**src/rtl/mem_arb_pkg.sv**
```systemverilog
// Shared types and widths for the memory refill arbiter and the cache
// controllers that talk to it.
package mem_arb_pkg;

  localparam int ADDR_W = 8;    // line address {tag[27:22], lineid}
  localparam int LINE_W = 128;  // one refill line, 4 x 32-bit words

  typedef enum logic [1:0] {
    ARB_IDLE  = 2'd0,
    ARB_ISSUE = 2'd1,
    ARB_RESP  = 2'd2
  } arb_state_t;

endpackage : mem_arb_pkg

```
**src/rtl/mem_refill_arbiter_if.sv**
```systemverilog
// Bundle of requester-side and memory-side signals of the refill arbiter.
// master: the arbiter itself. slave: the requesters plus backing memory.
interface mem_refill_arbiter_if #(
  parameter int NUM_REQ = 2,
  parameter int ADDR_W  = mem_arb_pkg::ADDR_W,
  parameter int LINE_W  = mem_arb_pkg::LINE_W
);

  logic [NUM_REQ-1:0]        req_i;
  logic [NUM_REQ*ADDR_W-1:0] req_addr_i;
  logic [NUM_REQ-1:0]        gnt_o;
  logic [NUM_REQ-1:0]        done_o;
  logic [LINE_W-1:0]         rdata_o;
  logic                      mem_req_o;
  logic [ADDR_W-1:0]         mem_addr_o;
  logic [LINE_W-1:0]         mem_data_i;
  logic                      mem_comp_i;
  logic                      busy_o;

  modport master (
    input  req_i, req_addr_i, mem_data_i, mem_comp_i,
    output gnt_o, done_o, rdata_o, mem_req_o, mem_addr_o, busy_o
  );

  modport slave (
    output req_i, req_addr_i, mem_data_i, mem_comp_i,
    input  gnt_o, done_o, rdata_o, mem_req_o, mem_addr_o, busy_o
  );

endinterface : mem_refill_arbiter_if

```
**src/rtl/mem_refill_arbiter_rr.sv**
```systemverilog
// Combinational round-robin picker: the winner is the first set request bit
// found when searching upward from ptr+1, wrapping modulo NUM_REQ.
module rr_arbiter #(
  parameter  int NUM_REQ = 2,
  localparam int IDX_W   = $clog2(NUM_REQ)
) (
  input  logic [NUM_REQ-1:0] req,
  input  logic [IDX_W-1:0]   ptr,
  output logic [NUM_REQ-1:0] gnt,
  output logic [IDX_W-1:0]   idx,
  output logic               any
);

  logic [IDX_W-1:0] cand;

  // Scan candidates ptr+1 .. ptr+NUM_REQ; the first requesting one wins.
  // NOTE: every output of a combinational block gets a default before any
  // conditional assignment, otherwise the tool infers a latch to hold it.
  always_comb begin
    gnt  = '0;
    idx  = '0;
    any  = 1'b0;
    cand = '0;
    for (int k = 1; k <= NUM_REQ; k++) begin
      cand = IDX_W'((int'(ptr) + k) % NUM_REQ);
      if (!any && req[cand]) begin
        any       = 1'b1;
        gnt[cand] = 1'b1;
        idx       = cand;
      end
    end
  end

endmodule : rr_arbiter

```
**src/rtl/mem_refill_arbiter.sv**
```systemverilog
// Shares one backing-memory refill port among NUM_REQ cache controllers.
// One transaction at a time: IDLE picks a winner round-robin, ISSUE holds
// mem_req until mem_comp, RESP pulses done with the captured line.
module mem_refill_arbiter #(
  parameter int NUM_REQ = 2,
  parameter int ADDR_W  = mem_arb_pkg::ADDR_W,
  parameter int LINE_W  = mem_arb_pkg::LINE_W
) (
  input  logic                  clk,
  input  logic                  reset_n,
  mem_refill_arbiter_if.master  bus
);

  import mem_arb_pkg::*;

  localparam int IDX_W = $clog2(NUM_REQ);

  arb_state_t         state_q, state_d;
  logic [IDX_W-1:0]   win_id_q;
  logic [NUM_REQ-1:0] win_oh_q;
  logic [IDX_W-1:0]   rr_ptr_q;
  logic [ADDR_W-1:0]  addr_q;
  logic [LINE_W-1:0]  data_q;

  logic [NUM_REQ-1:0] pick_gnt;
  logic [IDX_W-1:0]   pick_idx;
  logic               pick_any;

  rr_arbiter #(.NUM_REQ(NUM_REQ)) u_rr (
    .req (bus.req_i),
    .ptr (rr_ptr_q),
    .gnt (pick_gnt),
    .idx (pick_idx),
    .any (pick_any)
  );

  // Next-state selection and per-state output decode.
  always_comb begin
    state_d       = state_q;
    bus.mem_req_o = 1'b0;
    bus.gnt_o     = '0;
    bus.done_o    = '0;
    case (state_q)
      ARB_IDLE: begin
        if (pick_any) state_d = ARB_ISSUE;
      end
      ARB_ISSUE: begin
        bus.mem_req_o = 1'b1;
        bus.gnt_o     = win_oh_q;
        if (bus.mem_comp_i) state_d = ARB_RESP;
      end
      ARB_RESP: begin
        bus.gnt_o  = win_oh_q;
        bus.done_o = win_oh_q;
        state_d    = ARB_IDLE;
      end
      default: state_d = ARB_IDLE;
    endcase
  end

  // State register; a reset mid-transaction simply abandons it.
  // NOTE: clocked state uses non-blocking assignments so every register
  // samples pre-edge values regardless of block evaluation order.
  always_ff @(posedge clk) begin
    if (!reset_n) state_q <= ARB_IDLE;
    else          state_q <= state_d;
  end

  // Transaction registers: winner and address latched on grant, line
  // captured on completion, rotation pointer advanced as the done pulse goes out.
  // NOTE: these are a handful of flops, not a memory array, so all of them
  // are reset; outputs therefore read zero straight out of reset.
  always_ff @(posedge clk) begin
    if (!reset_n) begin
      win_id_q <= '0;
      win_oh_q <= '0;
      rr_ptr_q <= IDX_W'(NUM_REQ - 1);
      addr_q   <= '0;
      data_q   <= '0;
    end else begin
      case (state_q)
        ARB_IDLE: begin
          if (pick_any) begin
            win_id_q <= pick_idx;
            win_oh_q <= pick_gnt;
            addr_q   <= bus.req_addr_i[pick_idx*ADDR_W +: ADDR_W];
          end
        end
        ARB_ISSUE: begin
          if (bus.mem_comp_i) data_q <= bus.mem_data_i;
        end
        ARB_RESP: begin
          rr_ptr_q <= win_id_q;
        end
        default: ;
      endcase
    end
  end

  assign bus.mem_addr_o = addr_q;
  assign bus.rdata_o    = data_q;
  assign bus.busy_o     = (state_q != ARB_IDLE);

endmodule : mem_refill_arbiter

```
**src/flat_wrapper.sv**
```systemverilog
// flat-port wrapper written by rule: the top's interface ports become plain ports
module mem_refill_arbiter_flat import mem_arb_pkg::*;
#(
  parameter int NUM_REQ = 2,
  parameter int ADDR_W  = mem_arb_pkg::ADDR_W,
  parameter int LINE_W  = mem_arb_pkg::LINE_W
)
  (clk, reset_n, bus_req_i, bus_req_addr_i, bus_mem_data_i, bus_mem_comp_i, bus_gnt_o, bus_done_o, bus_rdata_o, bus_mem_req_o, bus_mem_addr_o, bus_busy_o);
  mem_refill_arbiter_if #(.NUM_REQ(NUM_REQ), .ADDR_W(ADDR_W), .LINE_W(LINE_W)) bus_i ();
  input  logic clk;
  input  logic reset_n;
  input wire logic [$bits(bus_i.req_i)-1:0] bus_req_i;
  input wire logic [$bits(bus_i.req_addr_i)-1:0] bus_req_addr_i;
  input wire logic [$bits(bus_i.mem_data_i)-1:0] bus_mem_data_i;
  input wire logic [$bits(bus_i.mem_comp_i)-1:0] bus_mem_comp_i;
  output wire logic [$bits(bus_i.gnt_o)-1:0] bus_gnt_o;
  output wire logic [$bits(bus_i.done_o)-1:0] bus_done_o;
  output wire logic [$bits(bus_i.rdata_o)-1:0] bus_rdata_o;
  output wire logic [$bits(bus_i.mem_req_o)-1:0] bus_mem_req_o;
  output wire logic [$bits(bus_i.mem_addr_o)-1:0] bus_mem_addr_o;
  output wire logic [$bits(bus_i.busy_o)-1:0] bus_busy_o;
  assign bus_i.req_i = bus_req_i;
  assign bus_i.req_addr_i = bus_req_addr_i;
  assign bus_i.mem_data_i = bus_mem_data_i;
  assign bus_i.mem_comp_i = bus_mem_comp_i;
  assign bus_gnt_o = bus_i.gnt_o;
  assign bus_done_o = bus_i.done_o;
  assign bus_rdata_o = bus_i.rdata_o;
  assign bus_mem_req_o = bus_i.mem_req_o;
  assign bus_mem_addr_o = bus_i.mem_addr_o;
  assign bus_busy_o = bus_i.busy_o;
  mem_refill_arbiter #(.NUM_REQ(NUM_REQ), .ADDR_W(ADDR_W), .LINE_W(LINE_W)) u_core (.clk(clk), .reset_n(reset_n), .bus(bus_i));
endmodule
```
**config.mk**
```make
export PLATFORM = asap7
export DESIGN_NAME = mem_refill_arbiter_flat
export DESIGN_NICKNAME = d
export VERILOG_FILES = /design/src/rtl/mem_arb_pkg.sv /design/src/rtl/mem_refill_arbiter_if.sv /design/src/rtl/mem_refill_arbiter_rr.sv /design/src/rtl/mem_refill_arbiter.sv /design/src/flat_wrapper.sv
export SDC_FILE = /design/constraint.sdc
export NUM_CORES = 1
export LEC_CHECK = 0
export ABC_AREA = 1
export BUFFER_PORTS_ARGS = -buffer_cell BUFx3_ASAP7_75t_R
export CORE_UTILIZATION = 25
export CORNER = TC
export DETAILED_ROUTE_END_ITERATION = 12
export GPL_TIMING_DRIVEN = 1
export PLACE_DENSITY_LB_ADDON = 0.3
export RECOVER_POWER = 50
export SETUP_SLACK_MARGIN = 20.0
export SLEW_MARGIN = 15
export SYNTH_ARGS = -nofsm -noshare
export SYNTH_HDL_FRONTEND = slang
export SYNTH_SLANG_ARGS = --single-unit
```
**constraint.sdc**
```tcl
# times in ps, capacitances in fF
create_clock -name clk -period 230 [get_ports clk]
set_clock_uncertainty 15 [all_clocks]
set_input_delay 11.5 -clock clk [delete_from_list [all_inputs] [get_ports clk]]
set_output_delay 11.5 -clock clk [all_outputs]
set_load 1 [all_outputs]
```
; Yosys cells after proc, flatten, opt, wreduce, memory -nomap -nowiden
; Cells that the tools add are included.
[classes]
n_addsub = 2
order_cmp = 4
eq_ne = 4
shifts = 1
n_mux = 20
bitwise = 1
n_reduce_logical = 10
[op_table]
columns = cell, count
row1 = 16-bit by 5-bit indexed part select with 8-bit output, 1
row2 = 2-bit two-way mux, 6
row3 = 1-bit two-way mux, 11
row4 = 2-bit AND reduction, 3
row5 = "1-bit by 2-bit < comparator with 1-bit output, second input constant", 2
row6 = 2-bit one-hot mux with 2 select lines, 1
row7 = 1-bit logical AND, 3
row8 = "1-bit adder, second input constant", 2
row9 = 1-bit demux with 1-bit select, 2
row10 = "2-bit by 1-bit equality test with 1-bit output, second input constant", 1
row11 = "2-bit equality test, second input constant", 1
row12 = "1-bit >= comparator, second input constant", 2
row13 = 2-bit logical NOT, 1
row14 = "2-bit by 1-bit != test with 1-bit output, second input constant", 1
row15 = "2-bit != test, second input constant", 1
row16 = 2-bit OR, 1
row17 = 2-bit nonzero test, 1
row18 = 2-bit OR reduction, 1
row19 = 1-bit logical NOT, 1
[word_totals]
ff_bits = 142
inputBits = 149
output_inout_bits = 142
elab_cells = 48

; Longest topological paths before layout
; Gate-level depths: netlist (run 1).
[depth]
word_depth = 9
ltp_mapped = 6
depth_no_buf = 5

; Hierarchy
; From an unflattened synthesis (run 1), not the netlist that was laid out.
[unflattened]
hier_cells = 830
hier_area_um2 = 111.960
[modules_own_cells]
columns = module, n_inst, cells_per_inst, area_per_inst_um2, seq_area_each_um2
row1 = mem_refill_arbiter, 1, 823, 111.318, 41.407
row2 = rr_arbiter, 1, 7, 0.642, 0.000

; Worst setup path after synthesis (run 1)
; No wires, ideal clock.
[synth_path]
kind = flip-flop to flip-flop
from = reg u_core.state_q[0]
to = reg u_core.data_q[60], in the netlist u_core.bus.rdata_o[60]
setup_time_ps = 21.5
arrival_time_ps = 196.9
setup_slack_ps = -3.4
path_stages_with_launch = 7
n_path_buf = 2
cell_sequence = DFFHQNx1 > INVx3 > AND3x4 > BUFx6f > BUFx6f > NAND2x1 > AOI21x1
[synth_via]
elab_chain_len = 2
[synth_lines]
columns = item, line_no
row1 = "start, declared", mem_refill_arbiter.sv:18  ; arb_state_t state_q, state_d;
row2 = "start signal, assigned", mem_refill_arbiter.sv:66  ; else state_q <= state_d;
row3 = 2-bit by 1-bit equality test with 1-bit output, mem_refill_arbiter.sv:81  ; case (state_q)
row4 = 2-bit AND reduction (no line), -
row5 = "end signal, assigned", mem_refill_arbiter.sv:90  ; if (bus.mem_comp_i) data_q <= bus.mem_data_i;
row6 = "end, declared", mem_refill_arbiter.sv:23  ; logic [LINE_W-1:0] data_q;
; Every way passes these cells.
; A chain may end at the register's enable or synchronous reset.

; Worst setup path in the final report (run 1)
[layout_path]
from = reg u_core.state_q[0]
to = out bus_gnt_o[1]
[layout_via]
elab_chain_len = 3
word_cells_on_any_way = 4
classes_between = eq/ne: 2 / mux: 1 / reduce/logical: 1
[layout_lines]
columns = item, line_no
row1 = 2-bit equality test / 2-bit by 1-bit equality test with 1-bit output (equally long branches), mem_refill_arbiter.sv:43  ; case (state_q)
row2 = 2-bit OR reduction (no line) *, -
row3 = 2-bit two-way mux *, mem_refill_arbiter.sv:43
row4 = "end, declared", flat_wrapper.sv:16  ; output wire logic [$bits(bus_i.gnt_o)-1:0] bus_gnt_o;
; Mark *: on every way between the ends. The rest lies on a longest branch, timed or not.

==> results of run 1 <==
## cells in the mapped netlist
cell | count | area (µm²)
BUFx3 | 1 | 0.0875
AND3x4 | 1 | 0.204
AND2x4 | 1 | 0.146
INVx1 | 149 | 6.52
OAI21x1 | 8 | 0.933
INVx2 | 2 | 0.117
AO21x1 | 128 | 11.2
BUFx6f | 15 | 2.19
NOR2x2 | 1 | 0.146
NAND2x1 | 141 | 12.3
NOR2x1 | 15 | 1.31
DFFHQNx1 | 141 | 41.1
OR3x1 | 1 | 0.0875
BUFx12f | 2 | 0.525
AND3x1 | 4 | 0.350
INVx3 | 1 | 0.0729
NAND2x2 | 1 | 0.146
BUFx2 | 34 | 2.48
AOI21x1 | 145 | 16.9
OA21x2 | 3 | 0.306
BUFx4f | 6 | 0.700
## stage by stage
step | util (%) | std cells
2_1_floorplan | - | 800
4_1_cts | 42.8 | 1550
5_1_grt | 50.9 | 1888
3_5_place_dp | 32.8 | 1202
3_3_place_gp | 32.8 | 1202
6_report | 50.9 | 1888
## flip-flops by register name, indices dropped and copies added (netlist names)
| signal | count |
|---|---|
| u_core.win_oh_q | 2 |
| u_core.bus.mem_addr_o | 8 |
| u_core.state_q | 2 |
| u_core.rr_ptr_q | 1 |
| u_core.bus.rdata_o | 128 |
## what timing repair did
| item | in CTS | in global routing |
|---|---|---|
| pin swaps | 76 | 71 |
| gates resized for setup | 155 | 128 |
| hold buffers | 260 | 317 |
| setup buffers | 26 | 18 |
| setup endpoints to repair | 146 | 185 |
| endpoints found under the hold margin | 141 | 141 |
| gates cloned | 31 | 3 |
## kinds of logic after synthesis
logic type | after synthesis
buffers and inverters | 210
flip-flops | 141
AND/OR/NAND/NOR | 165
AO/OA/AOI/OAI | 284
## power groups by stage
stage | Sequential, mW | Clock (mW) | Combinational (mW)
3_5_place_dp | 0.828 | 0 | 0.360
6_report | 0.805 | 0.794 | 0.705
3_3_place_gp | 0.827 | 0 | 0.360
2_1_floorplan | 0.826 | 0 | 0.223
5_1_grt | 0.806 | 0.829 | 0.734
4_1_cts | 0.804 | 0.809 | 0.563
## worst min-delay path: cells and delay by family
kind                   cells  cell delay (ps)
buffers and inverters      3               50
AO/OA/AOI/OAI              1                9
AND/OR/NAND/NOR            1                9
## final timing paths
| check | end | slack [ps] | cells after the start |
|---|---|---|---|
| setup reg to reg | u_core.bus.rdata_o[81]$_SDFFE_PN0P_ | -37 | 9 |
| hold reg to reg | u_core.bus.rdata_o[71]$_SDFFE_PN0P_ | 51 | 2 |
| hold / removal | u_core.bus.rdata_o[1]$_SDFFE_PN0P_ | -33 | 5 |
| setup / recovery | bus_gnt_o[1] | -46 | 5 |
## routing by layer
| metal | routed length [µm] | part of all wire (%) | global-route usage [%] |
|---|---|---|---|
| M2 | 1340 | 36 | 18.4 |
| M3 | 1830 | 49 | 14.9 |
| M4 | 396 | 11 | 4.22 |
| M5 | 137 | 3.7 | 2.54 |
| M6 | 0 | 0 | 0 |
| M7 | 0 | 0 | 0 |
## final cells by class
cell class                 instances  area [µm²]  area share [%]
clock buffer                      30        5.66            2.90
clock inverter                     1      0.0729          0.0374
inverter                         152        6.81            3.49
multi-input combinational        451        51.5            26.4
sequential                       141        41.1            21.1
tap                              144        4.20            2.15
timing repair buffer             968        85.7            43.9
timing repair inverter             1      0.0729          0.0374
==> out/qor.csv, run 1 <==
stage,metric,value,unit
cts,cts_tree,built,
drt,avgViaCountPerCell,5.78,
synth,synth_comb_area_leader,compound AO/OA/AOI/OAI gates,
drt,finalWirelength,3710,µm
synth,syn_area_per_cell,0.122,µm²
floorplanning,num_rows,72,
synth,synth_seq_cells,141,
drt,vias,10900,
synth,syn-num-nets,949,
timing,maxSlewViolCount,0,
drt,drc,0,
power_and_ir_drop,switching_power,612,µW
layout,final_cell_mix,"BUFx2 (647), BUFx3 (246), INVx1 (145), AOI21x1 (145), DFFHQNx1 (139)",
layout,finish.net_count,1881,
worst_setup_path,crit_chain,BUFx6f > NOR2x2 > BUFx16f > OA21x2 > BUFx6f,
global_route,grt_pass1_vias,9187,
layout,design_area,195,µm²
timing,rsz0062_at_grt,true,
cts,htreeDepth,4,
layout,diodes,0,
synth,synth_compound_area_share,30.0,%
worst_setup_path,path_buf_inv,3,
cts,cts_root_buf,BUFx4,
drt,detail-route-antenna-nets,0,
synth,synth_cell_types,21,
placement,portBuffers,290,
layout,nFillCells,1680,
power_and_ir_drop,vdd_drop_max,4.81,mV
placement,post_dp_cell_area,126,µm²
synth,ys_seq_area_share,42.0,%
power_and_ir_drop,cellPowerDensity,11800,mW/mm²
synth,synth_xor_area_share,0,%
global_route,grt_pass1_wl,4860,µm
worst_hold_path,hold_class,in -> reg,
worst_setup_path,cp_max_fo,3,
worst_setup_path,end_kind,primary output,
global_route,grt-ovfl-total,0,
power_and_ir_drop,p_leak,209,nW
drt,dr.pass1.iters,4,
synth,syn_inst,800,
timing,min_period_over_period,120,%
power_and_ir_drop,clock_power_share,34.5,%
worst_setup_path,timing_worst_setup_path_type,reg -> out,
floorplanning,core-area,383,µm²
global_route,grt_usage,8.15,%
timing,finalSetupViolCount,146,
floorplanning,die_area,475,µm²
drt,first_iter_violations,130,
worst_setup_path,slowest_delay,62,ps
timing,setup_ws,-46.3,ps
timing,tightest_slew,314,ps
timing,worst_hold_slack,-33.2,ps
cts,numCtsBuffers,17,
timing,fmaxAchievable,3620,MHz
power_and_ir_drop,pwr-share-comb,30.6,%
worst_setup_path,crit_start,u_core.state_q[0]$_SDFFE_PN0P_,
cts,clock-sinks,141,
worst_setup_path,r2r_start,u_core.state_q[0]$_SDFFE_PN0P_,
synth,synthesis.area,97.9,µm²
synth,yosys_warnings,1,
timing,final_hold_viol_count,49,
floorplanning,die_h,21.8,µm
worst_setup_path,critPathSlowestCell,DFFHQNx2,
global_route,grt_max_degree,131,
layout,syn2layout_area_growth,99.3,%
worst_setup_path,arrival,250,ps
worst_setup_path,cp-start-kind,flip-flop,
placement,hpwl,1900,µm
timing,tns,-4658,ps
layout,drive_gt1_share,65.2,%
power_and_ir_drop,power,2.30,mW
power_and_ir_drop,internal_power,1.69,mW
floorplanning,die_x,21.8,µm
cts,clockBufferDepth,2,
power_and_ir_drop,power.share.sequential,34.9,%
layout,layout_commonest_cell,BUFx2,
worst_hold_path,worstHoldStart,bus_mem_data_i[1],
synth,yosys.area_share.simple,15.0,%
status,status,"complete, but fails checks",
placement,gp_congestion,0.541,
power_and_ir_drop,swShare,26.6,%
worst_setup_path,crit_top_cell,BUFx6f,
cts,clkTransAtPathRegs,15,ps
placement,pre_cts_slack,-3.15,ps
cts,clkLatencyLatePin,85,ps
run,drv_cap,0,
timing,post-route-min-period,276,ps
drt,wl_per_cell,1.96,µm
worst_setup_path,cp_top_family,buffers and inverters,
floorplanning,start_util,25.5,%
status,violations,"hold timing, setup timing",
synth,synthAdderAreaFrac,0,%
worst_setup_path,crit_required,204,ps
floorplanning,ios,291,
timing,relSlewSlack,1.84,%
(Power assumes the default switching activity.)
==> run 2: changes to the inputs <==
--- a/config.mk
+++ b/config.mk
@@ -5,8 +5,9 @@
 export SDC_FILE = /design/constraint.sdc
 export NUM_CORES = 1
 export LEC_CHECK = 0
-export ABC_AREA = 1
+export ABC_AREA = 0
 export BUFFER_PORTS_ARGS = -buffer_cell BUFx3_ASAP7_75t_R
+export CORE_MARGIN = 1
 export CORE_UTILIZATION = 25
 export CORNER = TC
 export DETAILED_ROUTE_END_ITERATION = 12
==> constraint.sdc (replaced) <==
# times in ps, capacitances in fF
create_clock -name clk -period 230 [get_ports clk]
set_clock_uncertainty 15 [all_clocks]
set_input_delay 11.5 -clock clk [delete_from_list [all_inputs] [get_ports clk]]
set_output_delay 11.5 -clock clk [all_outputs]
set_load 10 [all_outputs]
==> run 2 against run 1 <==
Effect of this change: worst hold slack gained 12 ps; the flow still finishes with violations (hold timing, setup timing); sequential power grew 5.1%; critical endpoint unchanged; first-iteration DRC count grew 45%.
==> out/qor.csv, run 2 <==
stage,metric,value,unit,change
drt,finalWirelength,3840,µm,+3.5%
layout,finish.net_count,1855,,-1.4%
drt,detail-route-antenna-nets,0,,unchanged
global_route,grt_util_m3,17.5,%,+2.6 points
status,status,"complete, but fails checks",,
layout,final_util,58.6,%,+7.7 points
drt,wl_per_cell,2.07,µm,+5.4%
cts,cts_tree,built,,
power_and_ir_drop,cellPowerDensity,13700,mW/mm²,+16%
layout,largest_reg_flops,128,,unchanged
global_route,grt_pass1_vias,8953,,-2.5%
cts,cts_root_buf,BUFx4,,
timing,tns,-4165,ps,+494 ps
run,drv_cap,0,,unchanged
synth,synth_top_cell_by_area,DFFHQNx1,,
synth,ys_async_sr_fraction,0,%,unchanged
worst_setup_path,r2r_start,u_core.state_q[1]$_SDFFE_PN0P_,,
synth,synthFlopType,DFFHQNx1,,
timing,worst_hold_slack,-20.9,ps,+12.3 ps
synth,synth_compound_area_share,20.0,%,-10 points
synth,synthTopCellsByArea,"DFFHQNx1 (48%), OA211x2 (18%), NAND2x1 (14%)",,
timing,tightest_slew,67.1,ps,-247 ps
timing,post-route-min-period,284,ps,+7.51 ps
timing,relSlewSlack,79.0,%,+77 points
layout,final_cell_mix,"BUFx2 (560), BUFx3 (327), BUFx6f (161)",,
worst_setup_path,cp_max_fo,3,,unchanged
timing,fmaxAchievable,3520,MHz,-2.6%
timing,final_hold_viol_count,13,,-73%
synth,synth_xor_area_share,0.188,%,+0.19 points
global_route,grt_pass1_wl,4510,µm,-7.1%
status,violations,"hold timing, setup timing",,
drt,first_iter_violations,189,,+45%
synth,yosys.area_share.simple,17.1,%,+2.0 points
drt,dr.pass1.iters,4,,unchanged
global_route,grt_usage,8.63,%,+0.49 points
floorplanning,die_x,20.5,µm,-6.0%
placement,portBuffers,290,,unchanged
worst_setup_path,timing_worst_setup_path_type,reg -> out,,
drt,avgViaCountPerCell,5.77,,-0.25%
layout,layout_commonest_cell,BUFx2,,
synth,yosys_warnings,1,,unchanged
worst_setup_path,arrival,257,ps,+8 ps
floorplanning,ios,291,,unchanged
global_route,grt-ovfl-total,0,,unchanged
timing,setup_ws,-53.8,ps,-7.51 ps
power_and_ir_drop,vdd_drop_max,6.15,mV,+28%
drt,drc,0,,unchanged
synth,syn_inst,642,,-20%
floorplanning,num_rows,68,,-5.6%
synth,syn_area_per_cell,0.133,µm²,+8.6%
cts,clock-sinks,141,,unchanged
global_route,grt_max_degree,47,,-64%
cts,clkLatencyLatePin,84,ps,about the same
global_route,busiest_layer,M3,,
layout,syn2layout_area_growth,132,%,
placement,gp_congestion,0.536,,-0.94%
layout,drive_gt1_share,79.5,%,+14 points
global_route,globalRoutem4Util,4.18,%,-0.047 points
synth,synth_seq_cells,141,,unchanged
floorplanning,core-area,338,µm²,-12%
worst_setup_path,cp-start-kind,flip-flop,,
synth,syn-num-nets,791,,-17%
worst_hold_path,worstHoldStart,bus_mem_data_i[61],,
power_and_ir_drop,p_leak,240,nW,+15%
synth,synthesis.area,85.3,µm²,-13%
layout,diodes,0,,unchanged
floorplanning,die_h,20.5,µm,-6.0%
worst_setup_path,crit_start,u_core.state_q[0]$_SDFFE_PN0P_,,
timing,maxSlewViolCount,0,,unchanged
power_and_ir_drop,power,2.72,mW,+18%
cts,numCtsBuffers,17,,unchanged
synth,synth_cell_types,21,,unchanged
cts,htreeDepth,4,,unchanged
worst_setup_path,end_kind,primary output,,
floorplanning,die_area,419,µm²,-12%
timing,finalSetupViolCount,144,,-1.4%
global_route,grtUsagem2,17.4,%,-1.1 points
timing,rsz0062_at_grt,true,,
drt,vias,10700,,-2.1%
synth,synth_common_cells,"DFFHQNx1 (141), INVx1 (141), NAND2x1 (139)",,
floorplanning,start_util,25.2,%,-0.30 points
synth,ys_seq_area_share,48.2,%,+6.2 points
worst_hold_path,hold_class,in -> reg,,
timing,min_period_over_period,123,%,+3.3 points
cts,clkTransAtPathRegs,15,ps,about the same
synth,synth_comb_area_leader,compound AO/OA/AOI/OAI gates,,
synth,synthAdderAreaFrac,0,%,unchanged
cts,clockBufferDepth,2,,unchanged
placement,hpwl,1640,µm,-14%
worst_setup_path,crit_required,204,ps,about the same
synth,synth_top_area_share,48.2,%,+6.2 points
run 2: cell types whose count changed in the layout (fill, tap and decap cells not counted), moves of 19 or more:
| cell | before | now |
|---|---|---|
| AO21x1 | 128 | 3 |
| NAND2x1 | 25 | 44 |
| NAND2x2 | 117 | 95 |
| AOI21x1 | 145 | 2 |
| BUFx6f | 32 | 161 |
| BUFx3 | 246 | 327 |
| OA211x2 | 0 | 129 |
| BUFx2 | 647 | 560 |
run 2: kinds of logic after synthesis:
logic type,Yosys count
simple gates,166
xor+xnor,1
buf+inv,189
flops,141
compound gates,145
run 2: per-layer routing:
| layer | part of all wire, % | routed length [µm] |
|---|---|---|
| M7 | 0.078 | 3 |
| M6 | 0 | 0 |
| M5 | 4.6 | 176 |
| M4 | 10 | 400 |
| M3 | 53 | 2020 |
| M2 | 32 | 1230 |
run 2: cell type report:
class / count / area (µm²)
fill: 1284 / 140
timing repair buffer: 1092 / 103
sequential: 141 / 41.1
multi-input combinational: 312 / 37.4
inverter: 142 / 6.30
clock buffer: 26 / 5.64
tap: 136 / 3.97
clock inverter: 5 / 0.394
run 2: what timing repair did:
item,4_1_cts,5_1_grt
pin swaps,91,19
hold endpoints to repair,141,141
hold buffers,248,310
setup buffers,123,60
gates resized for setup,482,25
setup endpoints to repair,279,282
cloned,32,2
run 2: final timing paths:
kind                                    endpoint  slack (ps)  cells past startpoint
min reg2reg         u_core.rr_ptr_q$_SDFFE_PN1P_          51                      2
min          u_core.bus.rdata_o[61]$_SDFFE_PN0P_         -21                      4
max                                 bus_gnt_o[1]         -54                      5
max reg2reg  u_core.bus.rdata_o[30]$_SDFFE_PN0P_         -38                      7
run 2: through the flow:
| step | cells | setup WS [ps] | area (µm²) |
|---|---|---|---|
| floorplan | 642 | -22.1 | 85.6 |
| global placement | 1048 | -13.4 | 112 |
| detailed placement | 1048 | -15.3 | 112 |
| CTS | 1482 | -58.1 | 169 |
| global route | 1854 | -66.7 | 198 |
| finish | 1854 | -53.8 | 198 |
run 2: power breakdown:
group / internal (mW) / switching (mW)
Clock: 0.523 / 0.305
Sequential: 0.810 / 0.0363
Combinational: 0.560 / 0.487
run 2: worst max-delay path, cell delays in order, from the launching register on:
cell and delay [ps]:
DFFHQNx1 54, BUFx3 22, BUFx6f 17, XNOR2x2 38, NOR2x1 14, BUFx6f 25
